## config.mk

```make
export PLATFORM = ihp-sg13g2
export DESIGN_NAME = multicycle_controller
export DESIGN_NICKNAME = d
export VERILOG_FILES = /design/src/rtl/ctrl_pkg.sv /design/src/rtl/op_class_decoder.sv /design/src/rtl/multicycle_controller.sv
export SDC_FILE = /design/constraint.sdc
export NUM_CORES = 1
export LEC_CHECK = 0
export BUFFER_PORTS_ARGS = -buffer_cell sg13g2_buf_2
export CORE_AREA = 24 24 87 90
export DETAILED_ROUTE_END_ITERATION = 8
export DIE_AREA = 0 0 111 114
export HOLD_SLACK_MARGIN = 0.12
export PLACE_DENSITY_LB_ADDON = 0.08
export SLEW_MARGIN = 10
export SYNTH_ARGS = -nofsm -noshare
export SYNTH_HDL_FRONTEND = slang
export SYNTH_SLANG_ARGS = --single-unit
```

## constraint.sdc

```tcl
create_clock -name clk -period 1.1 [get_ports clk]
set_input_delay 0.11 -clock clk [delete_from_list [all_inputs] [get_ports clk]]
set_output_delay 0.11 -clock clk [all_outputs]
set_load 0.01 [all_outputs]
```

## src/rtl/ctrl_pkg.sv

```systemverilog
// Shared encodings for the multicycle RISC-V control FSM and its opcode decoder.
package ctrl_pkg;

  typedef enum logic [3:0] {
    S_FETCH    = 4'd0,
    S_DECODE   = 4'd1,
    S_MEMADR   = 4'd2,
    S_MEMREAD  = 4'd3,
    S_MEMWB    = 4'd4,
    S_MEMWRITE = 4'd5,
    S_EXECR    = 4'd6,
    S_EXECI    = 4'd7,
    S_ALUWB    = 4'd8,
    S_BEQ      = 4'd9,
    S_JAL      = 4'd10
  } state_t;

  localparam logic [6:0] OP_LW  = 7'b0000011;
  localparam logic [6:0] OP_SW  = 7'b0100011;
  localparam logic [6:0] OP_R   = 7'b0110011;
  localparam logic [6:0] OP_I   = 7'b0010011;
  localparam logic [6:0] OP_BEQ = 7'b1100011;
  localparam logic [6:0] OP_JAL = 7'b1101111;

  localparam logic [1:0] ALU_ADD   = 2'b00;
  localparam logic [1:0] ALU_SUB   = 2'b01;
  localparam logic [1:0] ALU_FUNCT = 2'b10;

  localparam logic [1:0] SRCA_PC    = 2'b00;
  localparam logic [1:0] SRCA_OLDPC = 2'b01;
  localparam logic [1:0] SRCA_RS1   = 2'b10;

  localparam logic [1:0] SRCB_RS2  = 2'b00;
  localparam logic [1:0] SRCB_IMM  = 2'b01;
  localparam logic [1:0] SRCB_FOUR = 2'b10;

  localparam logic [1:0] RES_ALUOUT    = 2'b00;
  localparam logic [1:0] RES_DATA      = 2'b01;
  localparam logic [1:0] RES_ALURESULT = 2'b10;

  localparam logic [1:0] IMM_I = 2'b00;
  localparam logic [1:0] IMM_S = 2'b01;
  localparam logic [1:0] IMM_B = 2'b10;
  localparam logic [1:0] IMM_J = 2'b11;

  // One-hot instruction class; all-zero means unsupported.
  typedef struct packed {
    logic lw;
    logic sw;
    logic r;
    logic i;
    logic beq;
    logic jal;
  } op_class_t;

endpackage

```

## src/rtl/op_class_decoder.sv

```systemverilog
// Combinational opcode classifier: class one-hot, immediate format, illegal flag.
module op_class_decoder
  import ctrl_pkg::*;
#(
  parameter int HAS_JAL   = 1,
  parameter int HAS_ITYPE = 1
) (
  input  logic [6:0] op,
  output op_class_t  cls,
  output logic [1:0] imm_src,
  output logic       illegal
);

  // Classify opcode; disabled classes leave the one-hot empty so they read as illegal.
  // ImmSrc follows the opcode's encoding format regardless of whether the class is enabled.
  always_comb begin
    cls     = '0;
    imm_src = IMM_I;
    case (op)
      OP_LW:  cls.lw = 1'b1;
      OP_SW:  begin cls.sw = 1'b1; imm_src = IMM_S; end
      OP_R:   cls.r = 1'b1;
      OP_I:   cls.i = (HAS_ITYPE != 0);
      OP_BEQ: begin cls.beq = 1'b1; imm_src = IMM_B; end
      OP_JAL: begin cls.jal = (HAS_JAL != 0); imm_src = IMM_J; end
      default: ;
    endcase
    illegal = (cls == '0);
  end

endmodule

```

## src/rtl/multicycle_controller.sv

```systemverilog
// Moore-style control FSM for the multicycle RISC-V datapath.
module multicycle_controller
  import ctrl_pkg::*;
#(
  parameter int HAS_JAL       = 1,
  parameter int HAS_ITYPE     = 1,
  parameter int MEM_HANDSHAKE = 1
) (
  input  logic       clk,
  input  logic       rst_n,
  input  logic [6:0] op,
  input  logic       Zero,
  input  logic       MemReady,
  output logic       MemReq,
  output logic       MemWrite,
  output logic       AdrSrc,
  output logic       IRWrite,
  output logic       PCWrite,
  output logic       RegWrite,
  output logic [1:0] ALUSrcA,
  output logic [1:0] ALUSrcB,
  output logic [1:0] ALUOp,
  output logic [1:0] ResultSrc,
  output logic [1:0] ImmSrc,
  output logic       IllegalOp,
  output logic       Retire,
  output logic [3:0] State
);

  state_t     r_state;
  state_t     w_next;
  op_class_t  w_cls;
  logic [1:0] w_imm;
  logic       w_illegal;
  logic       w_rdy;

  op_class_decoder #(
    .HAS_JAL   (HAS_JAL),
    .HAS_ITYPE (HAS_ITYPE)
  ) u_dec (
    .op      (op),
    .cls     (w_cls),
    .imm_src (w_imm),
    .illegal (w_illegal)
  );

  // Without the handshake every memory access is treated as done in one cycle.
  assign w_rdy = (MEM_HANDSHAKE != 0) ? MemReady : 1'b1;

  assign State = r_state;

  // State register; reset parks the FSM in FETCH.
  always_ff @(posedge clk or negedge rst_n) begin
    if (!rst_n) r_state <= S_FETCH;
    else        r_state <= w_next;
  end

  // Next-state: memory states hold until ready, DECODE dispatches on instruction class.
  always_comb begin
    w_next = S_FETCH;
    case (r_state)
      S_FETCH:    w_next = w_rdy ? S_DECODE : S_FETCH;
      S_DECODE: begin
        if (w_cls.lw || w_cls.sw) w_next = S_MEMADR;
        else if (w_cls.r)         w_next = S_EXECR;
        else if (w_cls.i)         w_next = S_EXECI;
        else if (w_cls.beq)       w_next = S_BEQ;
        else if (w_cls.jal)       w_next = S_JAL;
        else                      w_next = S_FETCH;
      end
      S_MEMADR: begin
        if (w_cls.lw)      w_next = S_MEMREAD;
        else if (w_cls.sw) w_next = S_MEMWRITE;
        else               w_next = S_FETCH;
      end
      S_MEMREAD:  w_next = w_rdy ? S_MEMWB : S_MEMREAD;
      S_MEMWB:    w_next = S_FETCH;
      S_MEMWRITE: w_next = w_rdy ? S_FETCH : S_MEMWRITE;
      S_EXECR:    w_next = S_ALUWB;
      S_EXECI:    w_next = S_ALUWB;
      S_ALUWB:    w_next = S_FETCH;
      S_BEQ:      w_next = S_FETCH;
      S_JAL:      w_next = S_ALUWB;
      default:    w_next = S_FETCH;
    endcase
  end

  // Per-state control outputs; everything is forced low while reset is held.
  always_comb begin
    MemReq    = 1'b0;
    MemWrite  = 1'b0;
    AdrSrc    = 1'b0;
    IRWrite   = 1'b0;
    PCWrite   = 1'b0;
    RegWrite  = 1'b0;
    ALUSrcA   = SRCA_PC;
    ALUSrcB   = SRCB_RS2;
    ALUOp     = ALU_ADD;
    ResultSrc = RES_ALUOUT;
    ImmSrc    = IMM_I;
    IllegalOp = 1'b0;
    Retire    = 1'b0;
    if (rst_n) begin
      ImmSrc = w_imm;
      case (r_state)
        S_FETCH: begin
          MemReq    = 1'b1;
          ALUSrcA   = SRCA_PC;
          ALUSrcB   = SRCB_FOUR;
          ResultSrc = RES_ALURESULT;
          IRWrite   = w_rdy;
          PCWrite   = w_rdy;
        end
        S_DECODE: begin
          ALUSrcA   = SRCA_OLDPC;
          ALUSrcB   = SRCB_IMM;
          IllegalOp = w_illegal;
        end
        S_MEMADR: begin
          ALUSrcA = SRCA_RS1;
          ALUSrcB = SRCB_IMM;
        end
        S_MEMREAD: begin
          MemReq = 1'b1;
          AdrSrc = 1'b1;
        end
        S_MEMWB: begin
          ResultSrc = RES_DATA;
          RegWrite  = 1'b1;
          Retire    = 1'b1;
        end
        S_MEMWRITE: begin
          MemReq   = 1'b1;
          MemWrite = 1'b1;
          AdrSrc   = 1'b1;
          Retire   = w_rdy;
        end
        S_EXECR: begin
          ALUSrcA = SRCA_RS1;
          ALUSrcB = SRCB_RS2;
          ALUOp   = ALU_FUNCT;
        end
        S_EXECI: begin
          ALUSrcA = SRCA_RS1;
          ALUSrcB = SRCB_IMM;
          ALUOp   = ALU_FUNCT;
        end
        S_ALUWB: begin
          RegWrite = 1'b1;
          Retire   = 1'b1;
        end
        S_BEQ: begin
          ALUSrcA = SRCA_RS1;
          ALUSrcB = SRCB_RS2;
          ALUOp   = ALU_SUB;
          PCWrite = Zero;
          Retire  = 1'b1;
        end
        S_JAL: begin
          ALUSrcA = SRCA_OLDPC;
          ALUSrcB = SRCB_FOUR;
          PCWrite = 1'b1;
        end
        default: ;
      endcase
    end
  end

endmodule

```

==> results.toml, run 1 <==
[route]
wire_per_inst_microns = 23.6
vias = 747
metal2_length_microns = 1720
drc = 0
ant_nets = 0
dr.pass1.iters = 5
viasPerCell = 5.41
metal4_length_microns = 32
dr_wl_metal3_microns = 1510
wirelength_microns = 3260
drtIter0Drc = 43
highest_layer = "Metal4"

[final_layout]
final_cell_mix = "36 x buf_2, 10 x buf_1, 9 x nand2b_1, 9 x nand2_1"
antenna_cells = 0
layout.nets = 151
final_common_cell = "buf_2"
utilization_pct = 38.2
largest_reg_flops = 4
syn_to_final_growth_pct = 32.4
drive_above_1_share_pct = 33.3

[yosys]
syn_inst = 95
yosysSeqAreaShare_pct = 17.9
synth_seq_cells = 4
synth_area_leaders = "dfrbpq_1 18%, nand2b_1 8.3%, nand2_1 6.6%"
synth.net_count = 106
avgSynthCellArea_sq_um = 11.6
syn_area_sq_mm = 0.00110
ys_warn_count = 1
yosysTopAreaCell = "dfrbpq_1"
synth_top_area_share_pct = 17.9
synth_cell_type_count = 28

[power]
net-switching-power_w = 0.000115
power.leakage_nw = 150
power.density_mw_per_mm2 = 301
power.internal_w = 0.000322
peakVddDrop_v = 0.00271
p_seq_share_pct = 47.8
switching_share_pct = 26.3
pwr-share-clk_pct = 20.8
combPwrFrac_pct = 31.4

[cts]
clock_latency_ps = 140
cts-buffers-inserted = 3
clk_pin_slew_ps = 30
root_buffer = "buf_2"
cts_tree = "built"
clk_path_buf_depth = 2
clock-sinks = 4
htreeDepth = 1

[critical_path]
slowest_delay_ps = 210
worstPathArrival_ps = 910
critPathCaptureType = "output port"
crit_type = "reg2out"
critPathRequiredTime_ps = 990
path_delay_family = "buffers and inverters"
path_buf_inv = 3
start_kind = "register"
cp_slowest_cell = "dfrbpq_1"
cp_common_cell = "nand2b_1"
worstPathMaxFanout = 8
crit_chain = "buf_4, buf_1, nand2b_1, nand2b_1, a21oi_1, buf_2"

[sta]
final.setup_skew_ps = 1.64
timing.fmax_mhz = 983
setup_viol = 0
rsz0062_at_grt = "false"
hold_viol = 0
finalCritPeriodShare_pct = 92.5
setup_tns_ps = 0
relSlewSlack_pct = 92.3
fanout_violations = 0
tightest_slew_ps = 192
finalCriticalPeriod_ps = 1020
slew_violations = 0

[global_routing]
antenna_found_initial = 0
grt-ovfl-total = 0
grt_pass1_wl_microns = 4990
grt_usage_pct = 3.60
grt_pass1_vias = 784
grt_start_max_net_pins = 9

[floorplanning]
die-area_sq_mm = 0.0127
die_y_microns = 114
start_util_pct = 28.9
num_io_pins = 33
core_sq_mm = 0.00380
num_rows = 16
taps = 0
die_w_microns = 111

[run_status]
status = "complete, no violations"

[placement]
post-dp-hpwl_microns = 2770
port_buffers = 32
gp_congestion = 0.491

[hold_path]
min_path_type = "in2reg"

[job]
drv_cap = 0
final cells by class:
| class | count | area [sq um] |
|---|---|---|
| clock buffers | 3 | 27.2 |
| fillers | 268 | 2350 |
| inverters | 5 | 27.2 |
| multi-input cells | 81 | 800 |
| flip-flops and latches | 4 | 198 |
| repair buffers | 45 | 401 |
through the flow:
step / power [W] / hold slack (ps) / setup WS [ps] / std cells / cell area (sq um)
after detailed placement: 0.000344 / 383 / 114 / 133 / 1380
after global placement: 0.000343 / 392 / 134 / 133 / 1380
after CTS: 0.000439 / 238 / 7.42 / 136 / 1420
after global routing: 0.000461 / 244 / 5.98 / 138 / 1450
final: 0.000437 / 235 / 82.5 / 138 / 1450
after floorplan: 0.000290 / 207 / 250 / 95 / 1100
timing repair:
| item | CTS | global route |
|---|---|---|
| setup buffers | 0 | 2 |
| setup endpoints to repair | 1 | 10 |
| gates cloned | 0 | 0 |
| hold buffers | 0 | 0 |
| resized for setup | 1 | 7 |
routing by layer:
layer	up-vias	track usage (%)
Metal1	415	-
Metal2	322	8.99
Metal3	10	5.83
Metal4	0	0
Metal5	-	0
worst register-to-register path, stage by stage (launching register included):
cell and delay, ps:
dfrbpq_1 230, buf_1 160, nand2b_1 110, nor2_1 70
o21ai_1 80, a221oi_1 150
worst paths after layout:
kind | start | to | slack [ps] | depth (start not counted)
worst max-delay path | State[1]$_DFF_PN0_ | RegWrite | 80 | 6
worst min-delay path | op[6] | State[2]$_DFF_PN0_ | 230 | 4
worst max register to register | State[1]$_DFF_PN0_ | State[0]$_DFF_PN0_ | 150 | 5
worst min register to register | State[3]$_DFF_PN0_ | State[2]$_DFF_PN0_ | 380 | 2
max in group asynchronous | rst_n | State[1]$_DFF_PN0_ | 680 | 2
min in group asynchronous | rst_n | State[0]$_DFF_PN0_ | 390 | 2
kinds of logic (layout without fill, tap and decap cells):
logic type                Yosys count  after routing  synth area share (%)
AOI/OAI and AO/OA                  19             19                  17.7
xor gates and xnor gates            3              3                  3.97
buffers and inverters              10             53                  10.1
DFF                                 4              4                  17.9
and+or+nand+nor                    59             59                  50.4
synth_stat cells:
| library cell | count |
|---|---|
| inv_1 | 5 |
| o21ai_1 | 5 |
| nand3_1 | 1 |
| nand2_2 | 1 |
| nand2b_2 | 1 |
| a21o_1 | 1 |
| buf_8 | 2 |
| buf_4 | 2 |
| buf_1 | 1 |
| dfrbpq_1 | 4 |
| a21oi_1 | 7 |
| nor2b_2 | 1 |
| xnor2_1 | 2 |
| nor4_1 | 3 |
| xor2_1 | 1 |
| nand3b_1 | 2 |
| a22oi_1 | 4 |
| nor3_1 | 6 |
| nor4_2 | 1 |
| nand2b_1 | 10 |
| nor3_2 | 1 |
| nor2_1 | 7 |
| a221oi_1 | 2 |
| nor2b_1 | 7 |
| or2_1 | 4 |
| nand2_1 | 10 |
| and4_1 | 1 |
| and2_1 | 3 |
power by group through the flow:
stage / combinational (W) / sequential, W / clock (W)
finish: 0.000137 / 0.000209 / 0.0000911
global route: 0.000151 / 0.000209 / 0.000100
global placement: 0.000133 / 0.000209 / 0
CTS: 0.000135 / 0.000208 / 0.0000962
detailed placement: 0.000134 / 0.000210 / 0
floorplan: 0.0000820 / 0.000208 / 0
(Power assumes the default switching activity.)
==> run 2: changes to the inputs <==
--- a/config.mk
+++ b/config.mk
@@ -7,6 +7,7 @@
 export LEC_CHECK = 0
 export BUFFER_PORTS_ARGS = -buffer_cell sg13g2_buf_2
 export CORE_AREA = 24 24 87 90
+export CTS_BUF_LIST = sg13g2_buf_4 sg13g2_buf_8
 export DETAILED_ROUTE_END_ITERATION = 8
 export DIE_AREA = 0 0 111 114
 export HOLD_SLACK_MARGIN = 0.12
==> run 2 against run 1 <==
Net effect: via count shrank 1.3%; flip-flop and latch count unchanged; global-route usage increased by 0.066 points; core utilization is 0.29 points higher; sequential power hardly changed; critical endpoint is now Retire; largest cell class unchanged.
==> results.toml, run 2 (synthesis gave the netlist of run 1 again) <==
[run_status]
status = "complete, no violations"

[sta]
finalCritPeriodShare_pct = 92.2
timing.fmax_mhz = 986
final.setup_skew_ps = 1.76
rsz0062_at_grt = "true"
tightest_slew_ps = 195
slew_violations = 0
finalCriticalPeriod_ps = 1010
setup_viol = 0
finalHoldWorstSlack_ps = 219
setup_ws_ps = 85.8
fanout_violations = 0
hold_viol = 0
relSlewSlack_pct = 92.2

[floorplanning]
die-area_sq_mm = 0.0127
core_sq_mm = 0.00380
start_util_pct = 28.9
num_rows = 16
num_io_pins = 33
taps = 0
die_y_microns = 114
die_w_microns = 111

[route]
metal2_length_microns = 1740
ant_nets = 0
dr_wl_metal3_microns = 1520
drc = 0
metal4_length_microns = 18
drtIter0Drc = 24
viasPerCell = 5.38
vias = 737
wire_per_inst_microns = 23.9
wirelength_microns = 3280
dr.pass1.iters = 4

[critical_path]
r2r_cells = 5
worstPathArrival_ps = 900
r2r-start = "State[0]$_DFF_PN0_"
worstPathMaxFanout = 8
critPathRequiredTime_ps = 990
start_kind = "register"
crit_type = "reg2out"
critPathCaptureType = "output port"
crit_path_start = "State[2]$_DFF_PN0_"

[global_routing]
grt_usage_pct = 3.66
grt_pass1_wl_microns = 5030
grt_pass1_vias = 789
antenna_found_initial = 0
grt-ovfl-total = 0
grt_start_max_net_pins = 9

[final_layout]
fin_cells = 137
multi_input_area_sq_um = 800
drive_above_1_share_pct = 34.3
nFillCells = 259
antenna_cells = 0
seqCellArea_sq_um = 200
largest_reg_flops = 4
fin_area_sq_mm = 0.00146
final_cell_mix = "33 x buf_2, 9 x nand2b_1, 9 x nand2_1, 9 x buf_1"
final_common_cell = "buf_2"
layout.nets = 150
syn_to_final_growth_pct = 33.4

[cts]
clock_latency_ps = 160
clk_path_buf_depth = 2
root_buffer = "buf_4"
clk_pin_slew_ps = 30
htreeDepth = 1
cts-buffers-inserted = 3
clock-sinks = 4
cts_tree = "built"

[power]
power.density_mw_per_mm2 = 332
peakVddDrop_v = 0.00214
power_w = 0.000487
power.leakage_nw = 152

[placement]
port_buffers = 32
place_area_sq_mm = 0.00138
pre_cts_ws_ps = 114
dp.cells = 133
gp_congestion = 0.491
post-dp-hpwl_microns = 2770

[hold_path]
holdPathStages = 4
min_path_type = "in2reg"
min-delay-start = "op[6]"

[job]
drv_cap = 0
[run 2: cell count changes in the layout (fill, tap and decap cells not counted)]
cell	change
dfrbpq_2	+1
buf_4	+3
buf_1	-1
dfrbpq_1	-1
buf_2	-3
[run 2: worst paths after layout]
kind                       slack, ps                  to
hold reg to reg                  380  State[2]$_DFF_PN0_
hold / removal                   220  State[2]$_DFF_PN0_
max in group asynchronous        700  State[1]$_DFF_PN0_
setup reg to reg                 170  State[0]$_DFF_PN0_
min in group asynchronous        380  State[0]$_DFF_PN0_
setup / recovery                  90              Retire
[run 2: final cells by class]
cell class,count,area share (%)
timing repair buffer,44,26.9
sequential,4,13.6
multi-input combinational,81,54.6
clock buffer,3,2.97
inverter,5,1.86
[run 2: where the power goes]
| group | total [W] | internal [W] | switching, W |
|---|---|---|---|
| logic | 0.000136 | 0.0000641 | 0.0000722 |
| registers | 0.000210 | 0.000204 | 0.00000523 |
| clock network | 0.000141 | 0.0000989 | 0.0000417 |
[run 2: metal layers]
| metal | vias to the layer above | part of all wire, % | track usage [%] |
|---|---|---|---|
| Metal5 | - | 0 | 0 |
| Metal4 | 0 | 0.55 | 0 |
| Metal3 | 6 | 46 | 5.94 |
| Metal2 | 319 | 53 | 9.14 |
| Metal1 | 412 | - | - |
[run 2: what timing repair did]
item / 4_1_cts / 5_1_grt
hold buffers: 0 / 0
endpoints found under the hold margin: 0 / 0
gates resized for setup: 2 / 7
setup endpoints to repair: 3 / 10
setup buffers: 1 / 0
[run 2: per-stage QoR]
stage                     util [%]  setup TNS, ps
after floorplan                  -              0
after global placement        36.4              0
after detailed placement      36.4              0
after CTS                     37.9              0
after global routing          38.5          -5.31
final                         38.5              0
[run 2: critical path, stage by stage (launching register included)]
cell,delay (ps)
dfrbpq_1,240
buf_4,150
nand2_1,70
o21ai_1,90
nor2b_1,110
buf_2,90
==> run 3: changes to the inputs <==
==> constraint.sdc (replaced) <==
create_clock -name clk -period 1.3 [get_ports clk]
set_input_delay 0.13 -clock clk [delete_from_list [all_inputs] [get_ports clk]]
set_output_delay 0.13 -clock clk [all_outputs]
set_load 0.01 [all_outputs]
==> run 3 against run 2 <==
Net effect: global-route usage increased by 0.17 points; count of clock-buffer cells in the layout stayed put; combinational power fell by 18%; final cell count is 2.9% lower; critical path depth increased by 1; die area is the same; design area down 3.7%; setup slack gained 49 ps; core utilization shrank 1.4 points; largest power group unchanged; power decreased by 15%; largest cell class unchanged; via count grew 0.95%.
==> results.toml, run 3 (synthesis gave the netlist of run 1 again) <==
[cts]
clk_path_buf_depth = 2
root_buffer = "buf_4"
cts-buffers-inserted = 3
cts_tree = "built"
hold_buffers = 0
htreeDepth = 1
cts_setup_buffers = 0
clk_pin_slew_ps = 30
clock-sinks = 4
clock_latency_ps = 160

[power]
power.density_mw_per_mm2 = 292
power.leakage_nw = 152
peakVddDrop_v = 0.00221

[critical_path]
crit_type = "reg2out"
critPathRequiredTime_ps = 1170
start_kind = "register"
critPathCaptureType = "output port"
crit_path_start = "State[0]$_DFF_PN0_"
r2r-start = "State[0]$_DFF_PN0_"
worstPathMaxFanout = 7
worstPathArrival_ps = 1040

[global_routing]
grt-ovfl-total = 0
grt_usage_pct = 3.84
grt_pass1_vias = 803
grt_pass1_wl_microns = 5270
grt_start_max_net_pins = 8
antenna_found_initial = 0

[route]
wirelength_microns = 3410
drtIter0Drc = 22
dr.pass1.iters = 4
viasPerCell = 5.59
drc = 0
wire_per_inst_microns = 25.6
ant_nets = 0
vias = 744

[placement]
post-dp-hpwl_microns = 2870
gp_congestion = 0.481
port_buffers = 32
pre_cts_ws_ps = 259
place_area_sq_mm = 0.00136

[sta]
final.setup_skew_ps = 0.170
setup_ws_ps = 134
relSlewSlack_pct = 92.2
setup_viol = 0
hold_viol = 0
slew_violations = 0
tightest_slew_ps = 194
finalCriticalPeriod_ps = 1170
rsz0062_at_grt = "false"
timing.fmax_mhz = 858
fanout_violations = 0
setup_tns_ps = 0
finalCritPeriodShare_pct = 89.7

[run_status]
status = "complete, no violations"

[floorplanning]
num_io_pins = 33
start_util_pct = 28.9
die-area_sq_mm = 0.0127
die_y_microns = 114
taps = 0
die_w_microns = 111
num_rows = 16
core_sq_mm = 0.00380

[final_layout]
largest_reg_flops = 4
final_cell_mix = "32 x buf_2, 10 x nand2b_1, 10 x nand2_1"
antenna_cells = 0
syn_to_final_growth_pct = 28.4
layout.nets = 146
fin_area_sq_mm = 0.00141
final_common_cell = "buf_2"
drive_above_1_share_pct = 30.8

[hold_path]
min_path_type = "in2async"

[job]
drv_cap = 0
## run 3: changes by cell type in the layout (fill, tap and decap cells not counted)
cell      delta
nand2b_2     -1
dfrbpq_2     -2
buf_2        -1
nand2_1      +1
nor2b_2      +1
buf_4        -2
dfrbpq_1     +2
buf_1        -1
nand2b_1     +1
nor2b_1      -1
nand2_2      -1
## run 3: worst paths after layout
path | slack [ps] | endpoint | cells after the start
worst max-delay path | 130 | ALUSrcA[1] | 6
worst min-delay path | 180 | State[0]$_DFF_PN0_ | 1
worst max register to register | 310 | State[0]$_DFF_PN0_ | 5
worst min register to register | 400 | State[3]$_DFF_PN0_ | 2
max in group asynchronous | 880 | State[3]$_DFF_PN0_ | 2
min in group clk | 240 | State[0]$_DFF_PN0_ | 4
## run 3: final cells by class
cell class                      count  area, sq um
Clock buffer                        3         43.5
Timing Repair Buffer               40          348
Inverter                            5         27.2
Fill cell                         279         2390
Sequential cell                     4          196
Multi-Input combinational cell     81          795
## run 3: repair_timing
| action | CTS | global route |
|---|---|---|
| endpoints found under the setup margin | 0 | 1 |
| gates resized for setup | 0 | 1 |
| hold endpoints to repair | 0 | 0 |
## run 3: routing by layer
| layer | up-vias | wire, microns | GRT usage [%] | share of wire, % |
|---|---|---|---|---|
| Metal1 | 404 | - | - | - |
| Metal4 | 0 | 32 | 0 | 0.94 |
| Metal3 | 6 | 1600 | 6.28 | 47 |
| Metal2 | 334 | 1770 | 9.49 | 52 |
| Metal5 | - | 0 | 0 | 0 |
## run 3: worst max-delay path: stages (launching register included)
cell,delay [ps]
dfrbpq_1,240
buf_1,170
nor2b_2,170
nand2_1,70
o21ai_1,40
and2_1,110
buf_2,80
## run 3: per-stage QoR
stage	hold WS (ps)	power, W	util [%]	instances
2_1_floorplan	227	0.000246	-	95
3_3_place_gp	348	0.000288	35.8	130
3_5_place_dp	339	0.000289	35.8	130
4_1_cts	175	0.000414	37.0	133
5_1_grt	185	0.000434	37.1	133
6_report	182	0.000412	37.1	133
## run 3: where the power goes
group,total (W),switching (W),internal [W]
sequential,0.000176,0.00000446,0.000172
combinational,0.000111,0.0000601,0.0000513
clock,0.000124,0.0000402,0.0000839
